$ cat config.mk
export PLATFORM = asap7
export DESIGN_NAME = frame_scan_sequencer
export DESIGN_NICKNAME = d
export VERILOG_FILES = /design/src/rtl/frame_scan_sequencer.sv
export SDC_FILE = /design/constraint.sdc
export NUM_CORES = 1
export LEC_CHECK = 0
export ABC_AREA = 1
export BUFFER_PORTS_ARGS = -buffer_cell BUFx4_ASAP7_75t_R
export CORE_MARGIN = 1.2
export CORE_UTILIZATION = 40
export CORNER = TC
export CTS_CLUSTER_SIZE = 14
export DETAILED_ROUTE_END_ITERATION = 7
export GPL_TIMING_DRIVEN = 0
export REMOVE_ABC_BUFFERS = 1
export SLEW_MARGIN = 20
export SYNTH_ARGS = -nofsm -noshare
export SYNTH_HDL_FRONTEND = slang
export SYNTH_SLANG_ARGS = --single-unit
$ cat constraint.sdc
# times in ps, capacitances in fF
create_clock -name clk -period 830 [get_ports clk]
set_clock_uncertainty 10 [all_clocks]
set_input_delay 83 -clock clk [delete_from_list [all_inputs] [get_ports clk]]
set_output_delay 83 -clock clk [all_outputs]
set_load 2 [all_outputs]
$ cat src/rtl/frame_scan_sequencer.sv
// Raster scan sequencer: walks one stored frame out of the frame memory and
// emits vsync/hsync/de/data with the 1-cycle memory read latency absorbed.
module frame_scan_sequencer #(
  parameter int DATA_WIDTH = 24,
  parameter int HRES       = 320,
  parameter int VRES       = 240,
  parameter int HSW        = 8,
  parameter int HBP        = 16,
  parameter int HFP        = 16,
  parameter int VSW        = 2,
  parameter int VBP        = 4,
  parameter int VFP        = 4,
  parameter int ADDR_WIDTH = 17
) (
  input  logic                  clk,
  input  logic                  rst_n,
  input  logic                  i_start,
  input  logic                  i_continuous,
  output logic                  o_busy,
  output logic                  o_frame_done,
  output logic                  o_rd_en,
  output logic [ADDR_WIDTH-1:0] o_rd_addr,
  input  logic [DATA_WIDTH-1:0] i_rd_data,
  output logic                  o_vsync,
  output logic                  o_hsync,
  output logic                  o_de,
  output logic [DATA_WIDTH-1:0] o_data
);

  localparam int HTOTAL = HSW + HBP + HRES + HFP;
  localparam int VTOTAL = VSW + VBP + VRES + VFP;
  localparam int HW     = $clog2(HTOTAL);
  localparam int VW     = $clog2(VTOTAL);

  localparam logic [HW-1:0] H_LAST     = HW'(HTOTAL - 1);
  localparam logic [HW-1:0] H_SYNC_END = HW'(HSW);
  localparam logic [HW-1:0] H_ACT_BEG  = HW'(HSW + HBP);
  localparam logic [HW-1:0] H_ACT_END  = HW'(HSW + HBP + HRES);
  localparam logic [VW-1:0] V_LAST     = VW'(VTOTAL - 1);
  localparam logic [VW-1:0] V_SYNC_END = VW'(VSW);
  localparam logic [VW-1:0] V_ACT_BEG  = VW'(VSW + VBP);
  localparam logic [VW-1:0] V_ACT_END  = VW'(VSW + VBP + VRES);

  typedef enum logic {IDLE, SCAN} state_t;

  state_t          state, state_next;
  logic [HW-1:0]   h_cnt, h_next;
  logic [VW-1:0]   v_cnt, v_next;
  logic            last_count;
  logic            scanning;
  logic            hs0, vs0, act0;
  logic            de_q;
  logic            frame_end;

  assign scanning   = (state == SCAN);
  assign last_count = scanning && (h_cnt == H_LAST) && (v_cnt == V_LAST);

  always_ff @(posedge clk or negedge rst_n) begin
    if (!rst_n) begin
      state <= IDLE;
      h_cnt <= '0;
      v_cnt <= '0;
    end else begin
      state <= state_next;
      h_cnt <= h_next;
      v_cnt <= v_next;
    end
  end

  // frame_end marks the last output-stage cycle; a start landing there is dropped
  always_comb begin
    state_next = state;
    h_next     = h_cnt;
    v_next     = v_cnt;
    case (state)
      IDLE: begin
        h_next = '0;
        v_next = '0;
        if (i_start && !frame_end) state_next = SCAN;
      end
      SCAN: begin
        if (last_count) begin
          h_next = '0;
          v_next = '0;
          if (!i_continuous) state_next = IDLE;
        end else if (h_cnt == H_LAST) begin
          h_next = '0;
          v_next = v_cnt + VW'(1);
        end else begin
          h_next = h_cnt + HW'(1);
        end
      end
      default: state_next = IDLE;
    endcase
  end

  assign hs0  = scanning && (h_cnt < H_SYNC_END);
  assign vs0  = scanning && (v_cnt < V_SYNC_END);
  assign act0 = scanning && (h_cnt >= H_ACT_BEG) && (h_cnt < H_ACT_END)
                         && (v_cnt >= V_ACT_BEG) && (v_cnt < V_ACT_END);

  always_ff @(posedge clk or negedge rst_n) begin
    if (!rst_n) begin
      o_vsync   <= 1'b0;
      o_hsync   <= 1'b0;
      de_q      <= 1'b0;
      frame_end <= 1'b0;
      o_rd_addr <= '0;
    end else begin
      o_vsync   <= vs0;
      o_hsync   <= hs0;
      de_q      <= act0;
      frame_end <= last_count;
      if (!scanning || last_count)
        o_rd_addr <= '0;
      else if (act0)
        o_rd_addr <= o_rd_addr + ADDR_WIDTH'(1);
    end
  end

  // The memory's own output register is the data stage, so gating with de_q keeps it aligned
  assign o_rd_en      = act0;
  assign o_de         = de_q;
  assign o_data       = de_q ? i_rd_data : '0;
  assign o_frame_done = frame_end;
  assign o_busy       = scanning || frame_end;

endmodule

# Word level (Yosys, flattened, before mapping)
# Index checks and enable logic that the tools add are counted.
dict set report word_totals {
  in_bits 28
  wordCells 48
  regBits 39
  output_inout_bits 47
}
dict set report op_classes {
  bitwise_logic 1
  n_eq_ne 3
  muxes 13
  add_sub_neg 3
  order_cmp 6
  n_reduce_logical 14
}
# operator count
set ops {}
lappend ops {{17-bit 2-to-1 mux} 2}
lappend ops {{24-bit 2-to-1 mux} 1}
lappend ops {{9-bit 2-to-1 mux} 2}
lappend ops {{9-bit case mux with 2 select lines} 1}
lappend ops {{17-bit by 1-bit adder with 17-bit output, second input constant} 1}
lappend ops {{8-bit 2-to-1 mux} 2}
lappend ops {{8-bit case mux with 2 select lines} 1}
lappend ops {{9-bit by 1-bit adder with 9-bit output, second input constant} 1}
lappend ops {{9-bit equality test, second input constant} 1}
lappend ops {{9-bit by 5-bit >= comparator with 1-bit output, second input constant} 1}
lappend ops {{1-bit logical AND} 9}
lappend ops {{9-bit by 4-bit < comparator with 1-bit output, second input constant} 1}
lappend ops {{9-bit < comparator, second input constant} 1}
lappend ops {{8-bit by 1-bit adder with 8-bit output, second input constant} 1}
lappend ops {{8-bit equality test, second input constant} 1}
lappend ops {{8-bit by 3-bit >= comparator with 1-bit output, second input constant} 1}
lappend ops {{8-bit by 2-bit < comparator with 1-bit output, second input constant} 1}
lappend ops {{8-bit < comparator, second input constant} 1}
lappend ops {{1-bit 2-to-1 mux} 3}
lappend ops {{3-bit by 1-bit inequality test with 1-bit output, second input constant} 1}
lappend ops {{1-bit logical NOT} 2}
lappend ops {{1-bit logical OR} 2}
lappend ops {{1-bit case mux with 2 select lines} 1}
lappend ops {{2-bit nonzero test} 1}
lappend ops {{1-bit NOT} 1}

# Depth between registers and ports, before layout
# Gate-level depths: netlist of run 1.
dict set report logic_depth {
  depth_word 7
  ltp_mapped 10
  depth_no_buf 9
}

# Worst setup path after synthesis of run 1
# OpenSTA, ideal clock, no wires.
dict set report synth_timing {
  path_type {register to output}
  start {register h_cnt[5]}
  end {output o_rd_en}
  stages_incl_launch_ff 7
  setup_slack_ps 538.3
  required_time_ps 737.0
  arrival_ps 198.7
  path_cell_list {DFFASRHQNx1 -> NAND2x2 -> NOR2x1 -> AOI21x1 -> NAND2x1 -> NOR2x2 -> BUFx6f}
}
dict set report synth_via {
  elab_chain_cells 5
}
# element line_no
set synth_rtl {}
lappend synth_rtl {{start: declaration} 47} ;# logic [HW-1:0] h_cnt, h_next;
lappend synth_rtl {{start signal: assignment} 65} ;# h_cnt <= h_next;
lappend synth_rtl {{9-bit by 5-bit >= comparator with 1-bit output} 99} ;# assign act0 = scanning && (h_cnt >= H_ACT_BEG) && (h_cnt < H_ACT_END)
lappend synth_rtl {{1-bit logical AND} 99}
lappend synth_rtl {{1-bit logical AND *} 99}
lappend synth_rtl {{1-bit logical AND * (2 in series)} 100} ;# && (v_cnt >= V_ACT_BEG) && (v_cnt < V_ACT_END);
lappend synth_rtl {{end: declaration} 21} ;# output logic o_rd_en,
# Every way passes the cells marked *; elsewhere a longest branch is shown, timed or not.

# Worst setup path after layout of run 1
dict set report layout_timing {
  start {register h_cnt[7]}
  end {output o_rd_en}
}
# The elaborated chain is that of the path after synthesis.

==> results.md, run 1 <==
* Area delta synth->final at 25.5%
* Hold buffers post-CTS at 0
* Clock power frac at 25.8%
* Final net count at roughly 460
* Port Buffers at between 70 and 80
* Internal power at 0.0730 mW
* FP Rows at 37
* Slew @ Worst Pin at 141 ps
* PwrDens at 2370 nW/um^2
* Post-route setup TNS at 0 ps
* CP max FO at 12
* Number of CTS-inserted buffers at 5
* TritonRoute pass-1 iters at 2
* Post-Syn Area per Cell at 0.132 sq um
* First-pass GRT wire length at around 1.4 mm
* Area of the core at ~100 sq um
* Bufs on Longest Clock Path at 2
* CTS HTree Levels at 2
* DRT Wirelength at 826 um
* Most frequent cells after synthesis: NAND2x1 (43), NOR2x1 (41), DFFASRHQNx1 (39), INVx1 (36), AND2x2 (33)
* Crit path DAT at 324 ps
* Cell area after layout at 53.5 sq um
* Seq pwr share at between 40% and 50%
* CP cell instances: NAND2x2 -> NOR2x1 -> AOI21x1 -> NAND2x1 -> NOR2x2 -> BUFx4
* GRT Util Overall at 6.46%
* Switching Share at between 40 and 50%
* Comb pwr share at between 30% and 40%
* Share of the synthesized area in the top cell type at 34.7%
* Worst path required time at around 740 ps
* Min Tclk post-route at 417 ps
* GRT overflow at 0
* CTS resizes at 0
* Final Max Slew Viols at 0
* Yosys warnings at 1
* Largest cells by area after synthesis: DFFASRHQNx1 (35%), NAND2x1 (8.8%), NOR2x1 (8.4%)
* Post-CTS setup buffer count at 0
* IO Pins at 75
* Fillcell total at 586
* Switching pwr at 0.0534 mW
* # diodes at 0
* Crit-path max cell delay at about 97 ps
* Unique cell type count in the Yosys netlist at 28
* Flops & latches, synth at 39
* WS Path Type: flip-flop to output port
* Vias in the first global route at ~2.8k
* Pin count of the biggest net entering global routing at 40
* Via Count at 2942
* Max cap viols at 0
* Class of the worst hold path: primary input to async pin
* Drc violations at 0
* CTS tree: done
* Reg clk slew, reported paths at 42 ps
* Final ANT Viol Nets at 0
* Crit. End Element: output port
* Crit-path leading delay family: simple AND/OR/NAND/NOR gates
* Peak VDD IR at between 900 and 1000 uV
* Crit path launch type: flip-flop
* Ys flop type: DFFASRHQNx1
* Slowest-stage cell, CP: DFFASRHQNx1
* Post-DP Area at 52.7 sq um
* Starting Density at 41.5%
* Mapped Cells at 323
* Leak at 49.4 nW
* RSZ-0062 raised after global routing: false
* Dpl hpwl at 656 um
* R2R Setup Slk at roughly 490 ps
* Status: completed
* DIE AREA at 162 sq um
* Syn Std Cell Area at 42.6 sq um
* Detailed router's first-iteration violation count at 45
* Drt wl/cell at 1.63 um
* Worst path bufs/invs at 1
* Largest area contributor in the netlist: DFFASRHQNx1
* Final hold violation count at 0
* Placer Congestion at ~0.54
* # clock sinks at 39
* Ys async rst share at between 90% and 100%
* Maximum clock frequency at 2400 MHz
* Vias per inst at 5.79
* Root Driver: BUFx2
* Share of layout cells above drive strength 1 at between 30% and 40%
* Clock latency on the worst-skew pair at 56 ps
* Most common cell in the synthesized netlist: NAND2x1
* DIE WIDTH at roughly 13 um
* Final setup viols at 0
* Final period util at 50.3%
* Rel. slew slack at 55.9%
* Post-synthesis sequential area ratio at 34.7%
* Die height at 12.7 um
==> final cells by class <==
class	instances	area [sq um]	share of cell area, %
multi-input combinational	227	24.0	44.8
timing repair buffer	77	7.99	14.9
tap	74	2.16	4.04
clock inverter	2	0.175	0.327
clock buffer	6	0.569	1.06
sequential	39	14.8	27.7
tie	39	1.71	3.19
inverter	44	2.11	3.96
==> stage by stage <==
step	instances	power (mW)	util, %	setup slack (ps)	hold WS, ps
after floorplan	349	0.0876	-	444	51.8
after global placement	497	0.0948	51.0	403	59.5
after detailed placement	500	0.0953	51.4	479	59.9
after CTS	508	0.128	52.1	410	25.6
after global routing	508	0.132	52.1	395	23.3
final	508	0.126	52.1	413	25.2
==> registers in the layout (all words and copies together), names as in the netlist <==
register / flops
h_cnt: 9
o_de: 1
o_frame_done: 1
o_hsync: 1
o_rd_addr: 17
o_vsync: 1
scanning: 1
v_cnt: 8
==> power groups by stage <==
stage | registers (mW) | logic (mW) | clock network [mW]
6_report | 0.0553 | 0.0385 | 0.0326
5_1_grt | 0.0559 | 0.0408 | 0.0350
4_1_cts | 0.0553 | 0.0387 | 0.0336
3_5_place_dp | 0.0566 | 0.0386 | 0
3_3_place_gp | 0.0566 | 0.0382 | 0
2_1_floorplan | 0.0559 | 0.0316 | 0
==> worst register-to-register path: stages (launching register included) <==
cell and delay [ps]:
DFFASRHQNx1 106, NOR2x1 44, NAND2x1 22, NOR2x1 15
AOI21x1 29, BUFx6f 36, BUFx6f 29, OAI21x1 17
OAI21x1 14
==> cells in the final DEF (no fill, tap or decap), types with 4 or more instances in the layout <==
cell and instances:
NAND2x1 43, DFFASRHQNx1 39, NOR2x2 10, OA21x2 10, NAND3x1 11, OAI21x1 24, AND3x1 10, BUFx4 74
BUFx2 5, AO21x1 8, INVx2 4, INVx3 4, AND2x2 33, NAND2x2 7, AOI21x1 15, TIEHIx1 39
NOR2x1 41, INVx1 36, XOR2x2 6
==> kinds of logic (layout without fill, tap and decap cells) <==
kind of cell           count (synthesis)  in the layout  synth area share, %
buffers and inverters                 56            129                 8.90
AND/OR/NAND/NOR                      164            164                 39.3
XOR/XNOR                               6              6                 2.26
flip-flops                            39             39                 34.7
other                                  1             39                0.103
AO/OA/AOI/OAI                         57             57                 14.7
==> metal layers <==
metal  global-route usage, %  routed length, um
M5                      1.53                 19
M6                         0                  0
M3                      11.7                371
M2                      16.6                373
M7                         0                  0
M4                      1.82                 61
==> path summary, 6_finish.rpt <==
kind / from / to / cells past startpoint
setup / recovery: h_cnt[7] / o_rd_en / 6
hold / removal: rst_n / o_rd_addr[14] / 1
setup reg to reg: scanning / o_rd_addr[16] / 8
hold reg to reg: o_rd_addr[7] / o_rd_addr[7] / 1
max in group asynchronous: rst_n / o_de / 1
min in group clk: o_rd_addr[7] / o_rd_addr[7] / 1
Note: power is estimated with default switching activity, not from simulation.
==> run 2: changes to the inputs <==
PLACE_DENSITY = 0.66   (was unset)
clock period = 360 ps   (was 830 ps; I/O delays follow)
==> run 2 against run 1 <==
  * Sequential share of layout area shrank 0.74 points
  * Final area grew 2.8%
  * Sequential power up 120%
  * Register-to-register slack got worse by 470 ps
  * Power rose by 140%
  * Via count up 3.7%
  * Flip-flop and latch count did not move
  * Wire length grew 1.5%
  * First-iteration DRC count is 42% lower
  * Critical endpoint is now o_rd_addr[10]
  * Highest routed layer unchanged
==> results.md, run 2 (same netlist as run 1, synthesis figures left out) <==
* Switching pwr at 0.122 mW
* Dpl hpwl at 653 um
* Reg clk slew, reported paths at 37 ps
* PwrDens at about 5600 nW/um^2
* Clock latency on the worst-skew pair at about 54 ps
* TritonRoute pass-1 iters at 2
* IO Pins at between 70 and 80
* Comb pwr share at a little under two fifths
* Leak at 52.0 nW
* DRT Wirelength at 838 um
* Share of layout cells above drive strength 1 at 39.5%
* GRT overflow at 0
* DIE WIDTH at 12.7 um
* Drc violations at 0
* Number of CTS-inserted buffers at 5
* Internal power at 0.183 mW
* Clock power frac at 23.8%
* Commonest non-fill, non-tap cell in the layout: BUFx4
* GRT Util Overall at between 6 and 7%
* Finished Layout Cells at 525
* CTS HTree Levels at 2
* Slew @ Worst Pin at 137 ps
* Via Count at roughly 3k
* CP max FO at 9
* Starting Density at 41.5%
* Vias per inst at 5.81
* Area delta synth->final at 29.0%
* Placed Cells at 500
* Final setup viols at 0
* Max cap viols at 0
* Final Max Slew Viols at 0
* Seq pwr share at 38.9%
* Port Buffers at 74
* Class of the worst hold path: primary input to async pin
* Setup WS pre-CTS at 19.9 ps
* Biggest regs: o_rd_addr x17, h_cnt x9, v_cnt x8
* Peak VDD IR at 2340 uV
* DIE AREA at about 160 sq um
* WS Path Type: flip-flop to flip-flop
* Vias in the first global route at between 2k and 3k
* Maximum clock frequency at 2910 MHz
* Switching Share at 40.0%
* Top reg by flops: o_rd_addr
* Final ANT Viol Nets at 0
* Most frequent cells in the layout: BUFx4 (74), NAND2x1 (43), NOR2x1 (41)
* Final core occ at 53.6%
* Placer Congestion at 0.545
* Rel. slew slack at 57.0%
* Root Driver: BUFx2
* Pin count of the biggest net entering global routing at 27
* # clock sinks at 39
* Crit path DAT at 370 ps
* First-pass GRT wire length at 1.37 mm
* CTS resizes at 0
* Final setup margin at 16.9 ps
* Number of flip-flops in the largest register at 17
* Crit path launch type: flip-flop
* Slowest-stage cell, CP: DFFASRHQNx1
* CP cell instances: NOR2x1 -> NAND2x1 -> NOR2x1 -> AOI21x1 -> BUFx6f -> BUFx6f -> OAI21x1 -> AOI21x1
* Worst path bufs/invs at 2
* Final net count at 478
* Area of the core at 102 sq um
* Die height at about 13 um
* Drt wl/cell at roughly 1.6 um
* Status: completed
* CTS tree: done
* PnR Total Power at just over 0.3 mW
* Final period util at 95.3%
* RSZ-0062 raised after global routing: false
* Bufs on Longest Clock Path at 2
* Detailed router's first-iteration violation count at 26
* Final hold violation count at 0
* Crit. End Element: flip-flop
* Crit-path leading delay family: flip-flops
* # diodes at 0
* Crit-path max cell delay at between 100 and 150 ps
* Min Tclk post-route at approximately 340 ps
* FP Rows at 37
* Worst path required time at 386 ps
-- run 2: layout make-up --
cell class	instances	area (sq um)
clock buffer	8	0.714
timing repair buffer	94	9.49
fill	566	47.6
tap	74	2.16
sequential	39	14.8
inverter	44	2.11
tie	39	1.71
multi-input combinational	227	24.0
-- run 2: metal layers --
metal / share of wire [%] / routed length [um] / up-vias / track usage (%)
M7: 0 / 0 / - / 0
M3: 45 / 380 / 144 / 11.8
M4: 7.9 / 66 / 20 / 1.73
M5: 2.0 / 17 / 0 / 1.33
M1: - / - / 1214 / -
M2: 45 / 374 / 1674 / 16.2
M6: 0 / 0 / 0 / 0
-- run 2: worst paths after layout --
path,from,slack (ps),cells after the start,endpoint
setup / recovery,scanning,17,8,o_rd_addr[10]
hold / removal,rst_n,7,3,o_rd_addr[15]
setup reg to reg,scanning,17,8,o_rd_addr[10]
hold reg to reg,o_rd_addr[10],57,1,o_rd_addr[10]
max in group asynchronous,rst_n,259,4,o_rd_addr[3]
min in group clk,i_start,15,3,scanning
-- run 2: repair_timing --
item	4_1_cts	5_1_grt
setup buffers	3	11
setup endpoints to repair	1	1
pin swaps	0	1
hold buffers	3	0
hold endpoints to repair	39	0
-- run 2: power groups by stage --
stage | combinational [mW] | sequential [mW] | clock (mW)
6_report | 0.114 | 0.119 | 0.0728
5_1_grt | 0.119 | 0.120 | 0.0775
4_1_cts | 0.106 | 0.121 | 0.0746
3_5_place_dp | 0.0891 | 0.131 | 0
3_3_place_gp | 0.0882 | 0.130 | 0
2_1_floorplan | 0.0729 | 0.129 | 0
-- run 2: stage by stage --
step,area (sq um),setup TNS [ps],hold WS (ps)
2_1_floorplan,42.6,-262,4.84
3_3_place_gp,52.3,-1009,48.0
3_5_place_dp,52.7,0,47.7
4_1_cts,54.0,0,7.15
5_1_grt,54.9,0,6.42
6_report,54.9,0,7.16
-- run 2: worst min-delay path, delay by kind of cell --
| family | cells | cell delay (ps) |
|---|---|---|
| buffers and inverters | 3 | 68 |
==> run 3: changes to the inputs <==
ABC_AREA = unset   (was 1)
PLACE_DENSITY = 0.67   (was 0.66)
==> run 3 against run 2 <==
  * Final area is 15% lower
  * Utilization is 3.3 points higher
  * Clock power is 27% higher
  * First-iteration DRC count is 73% higher
  * Sequential power is 14% lower
  * Critical path depth is 2 lower
  * Non-clock buffer count is 6 lower
  * Sequential share of layout area is 4.9 points higher
  * Wire length is 8.5% lower
  * Power is 14% lower
  * Synthesized area is 20% lower
  * Die area is 16% lower
==> results.md, run 3 <==
* Final hold violation count at 0
* Class of the worst hold path: primary input to flip-flop
* Maximum clock frequency at 2860 MHz
* Yosys warnings at 1
* Switching pwr at 0.0842 mW
* Area of the core at 81.8 sq um
* Largest cells by area after synthesis: DFFASRHQNx1 (43%), AND2x2 (8.4%), OA21x2 (4.8%)
* Final hold slack at 4.52 ps
* Slew @ Worst Pin at approximately 140 ps
* Final setup viols at 0
* Post-DP Area at ~44 sq um
* Commonest non-fill, non-tap cell in the layout: BUFx4
* Ys flop type: DFFASRHQNx1
* Min Tclk post-route at 350 ps
* Cell area after layout at approximately 47 sq um
* Dpl hpwl at 549 um
* Final Max Slew Viols at 0
* Comb pwr share at 26.0%
* Port Buffers at 74
* IO Pins at 75
* Post-route setup TNS at 0 ps
* M3 global-route usage at a little over an eighth
* M4 Usage GRT at 1.97%
* # diodes at 0
* Leak at 44.4 nW
* Clock latency on the worst-skew pair at around 56 ps
* Pin count of the biggest net entering global routing at 27
* Crit path launch type: flip-flop
* DIE WIDTH at 11.7 um
* Starting Density at 41.9%
* Peak VDD IR at 1860 uV
* # clock sinks at 39
* Post-synthesis sequential area ratio at 43.2%
* Biggest regs: o_rd_addr x17, h_cnt x9, v_cnt x8
* Via Count at 2780
* Detailed router's first-iteration violation count at 45
* Grt peak-use layer: M2
* WS Path Type: flip-flop to flip-flop
* Number of flip-flops in the largest register at 17
* Final period util at 97.2%
* Bufs on Longest Clock Path at 2
* Top reg by flops: o_rd_addr
* Share of layout cells above drive strength 1 at 48.4%
* Unique cell type count in the Yosys netlist at 29
* DIE AREA at between 100 and 150 sq um
* Drt wl/cell at 1.77 um
* Final net count at ~400
* Area delta synth->final at 35.8%
* Max cap viols at 0
* Die height at 11.7 um
* RSZ-0062 raised after global routing: false
* DRT Wirelength at 767 um
* TritonRoute pass-1 iters at 2
* Ys async rst share at 100%
* Most common cell in the synthesized netlist: DFFASRHQNx1
* Clock power frac at 35.1%
* Flops & latches, synth at 39
* First-pass GRT wire length at 1.22 mm
* Syn Std Cell Area at 34.2 sq um
* Vias per inst at 6.41
* CP max FO at 11
* Seq pwr share at between 30 and 40%
* Crit path DAT at 378 ps
* FP Rows at 33
* Root Driver: BUFx2
* Number of CTS-inserted buffers at 5
* Rel. slew slack at a little over half
* GRT Util Overall at under 10%
* Most frequent cells in the layout: BUFx4 (74), DFFASRHQNx1 (39), TIEHIx1 (39)
* Post-Syn Area per Cell at 0.140 sq um
* Placer Congestion at between 0.5 and 0.6
* Share of the synthesized area in the top cell type at 43.2%
* Final ANT Viol Nets at 0
* Status: completed
* GRT overflow at 0
* Switching Share at 32.0%
* Mapped Cells at 245
* PwrDens at 5660 nW/um^2
* Most frequent cells after synthesis: DFFASRHQNx1 (39), AND2x2 (33), INVx1 (25), OA21x2 (16), OR3x1 (15)
* Routing usage on M2 at 16.1%
* CTS tree: done
* CTS HTree Levels at 2
* Crit. End Element: flip-flop
* Largest area contributor in the netlist: DFFASRHQNx1
* Internal power at between 0.15 and 0.2 mW
* Vias in the first global route at 2499
* Drc violations at 0
* Worst path required time at around 390 ps
* Reg clk slew, reported paths at ~37 ps
==> run 3: path summary, 6_finish.rpt <==
path	startpoint	endpoint	slack, ps	cells past startpoint
max	h_cnt[5]	v_cnt[4]	10	6
min	i_start	scanning	5	3
max reg2reg	h_cnt[5]	v_cnt[4]	10	6
min reg2reg	h_cnt[2]	h_cnt[2]	61	2
max in group asynchronous	rst_n	o_frame_done	259	4
min in group asynchronous	rst_n	o_rd_addr[15]	7	3
==> run 3: cell families (layout without fill, tap and decap cells) <==
group                     after synthesis  in the layout  share of synthesized area (%)
AOI/OAI and AO/OA                      49             49                           15.7
xor gates and xnor gates                6              6                           2.81
buffers and inverters                  37            122                           6.47
DFF                                    39             39                           43.2
other                                   1             39                          0.128
and+or+nand+nor                       113            113                           31.8
==> run 3: critical path: stages (launching register included) <==
cell         delay [ps]
DFFASRHQNx1          70
BUFx3                28
OR2x4                33
OR5x1                80
AO21x2               52
XOR2x2               39
AND2x2               19
==> run 3: area by class of cell <==
type | count | area (sq um)
fillers | 492 | 35.3
tie cells | 39 | 1.71
repair buffers | 88 | 8.73
flip-flops and latches | 39 | 14.8
clock buffers | 8 | 0.977
inverters | 26 | 1.15
well taps | 66 | 1.92
multi-input cells | 168 | 17.2
==> run 3: metal layers <==
| layer | up-vias | wire length (um) |
|---|---|---|
| M1 | 1052 | - |
| M2 | 1492 | 298 |
| M3 | 183 | 368 |
| M4 | 53 | 57 |
| M5 | 0 | 43 |
| M6 | 0 | 0 |
| M7 | - | 0 |
==> run 3: timing repair <==
| action | in CTS | in global routing |
|---|---|---|
| hold buffers | 3 | 0 |
| pin swaps | 1 | 0 |
| setup buffers | 11 | 0 |
| gates resized for setup | 1 | 1 |
| endpoints found under the setup margin | 1 | 1 |
| hold endpoints to repair | 39 | 0 |
==> run 3: stage by stage <==
step / setup slack (ps) / cells / total power, mW / util [%]
floorplan: 34.4 / 272 / 0.148 / -
global placement: 17.2 / 412 / 0.167 / 54.2
detailed placement: 15.4 / 412 / 0.168 / 54.2
CTS: 6.28 / 434 / 0.264 / 56.8
global route: 1.22 / 434 / 0.273 / 56.9
finish: 9.98 / 434 / 0.263 / 56.9
==> run 3: power by group through the flow <==
stage,clock network (mW),logic (mW),registers (mW)
after floorplan,0,0.0391,0.109
after global placement,0,0.0560,0.110
after detailed placement,0,0.0569,0.111
after CTS,0.0930,0.0685,0.102
after global routing,0.0978,0.0724,0.103
final,0.0923,0.0685,0.102
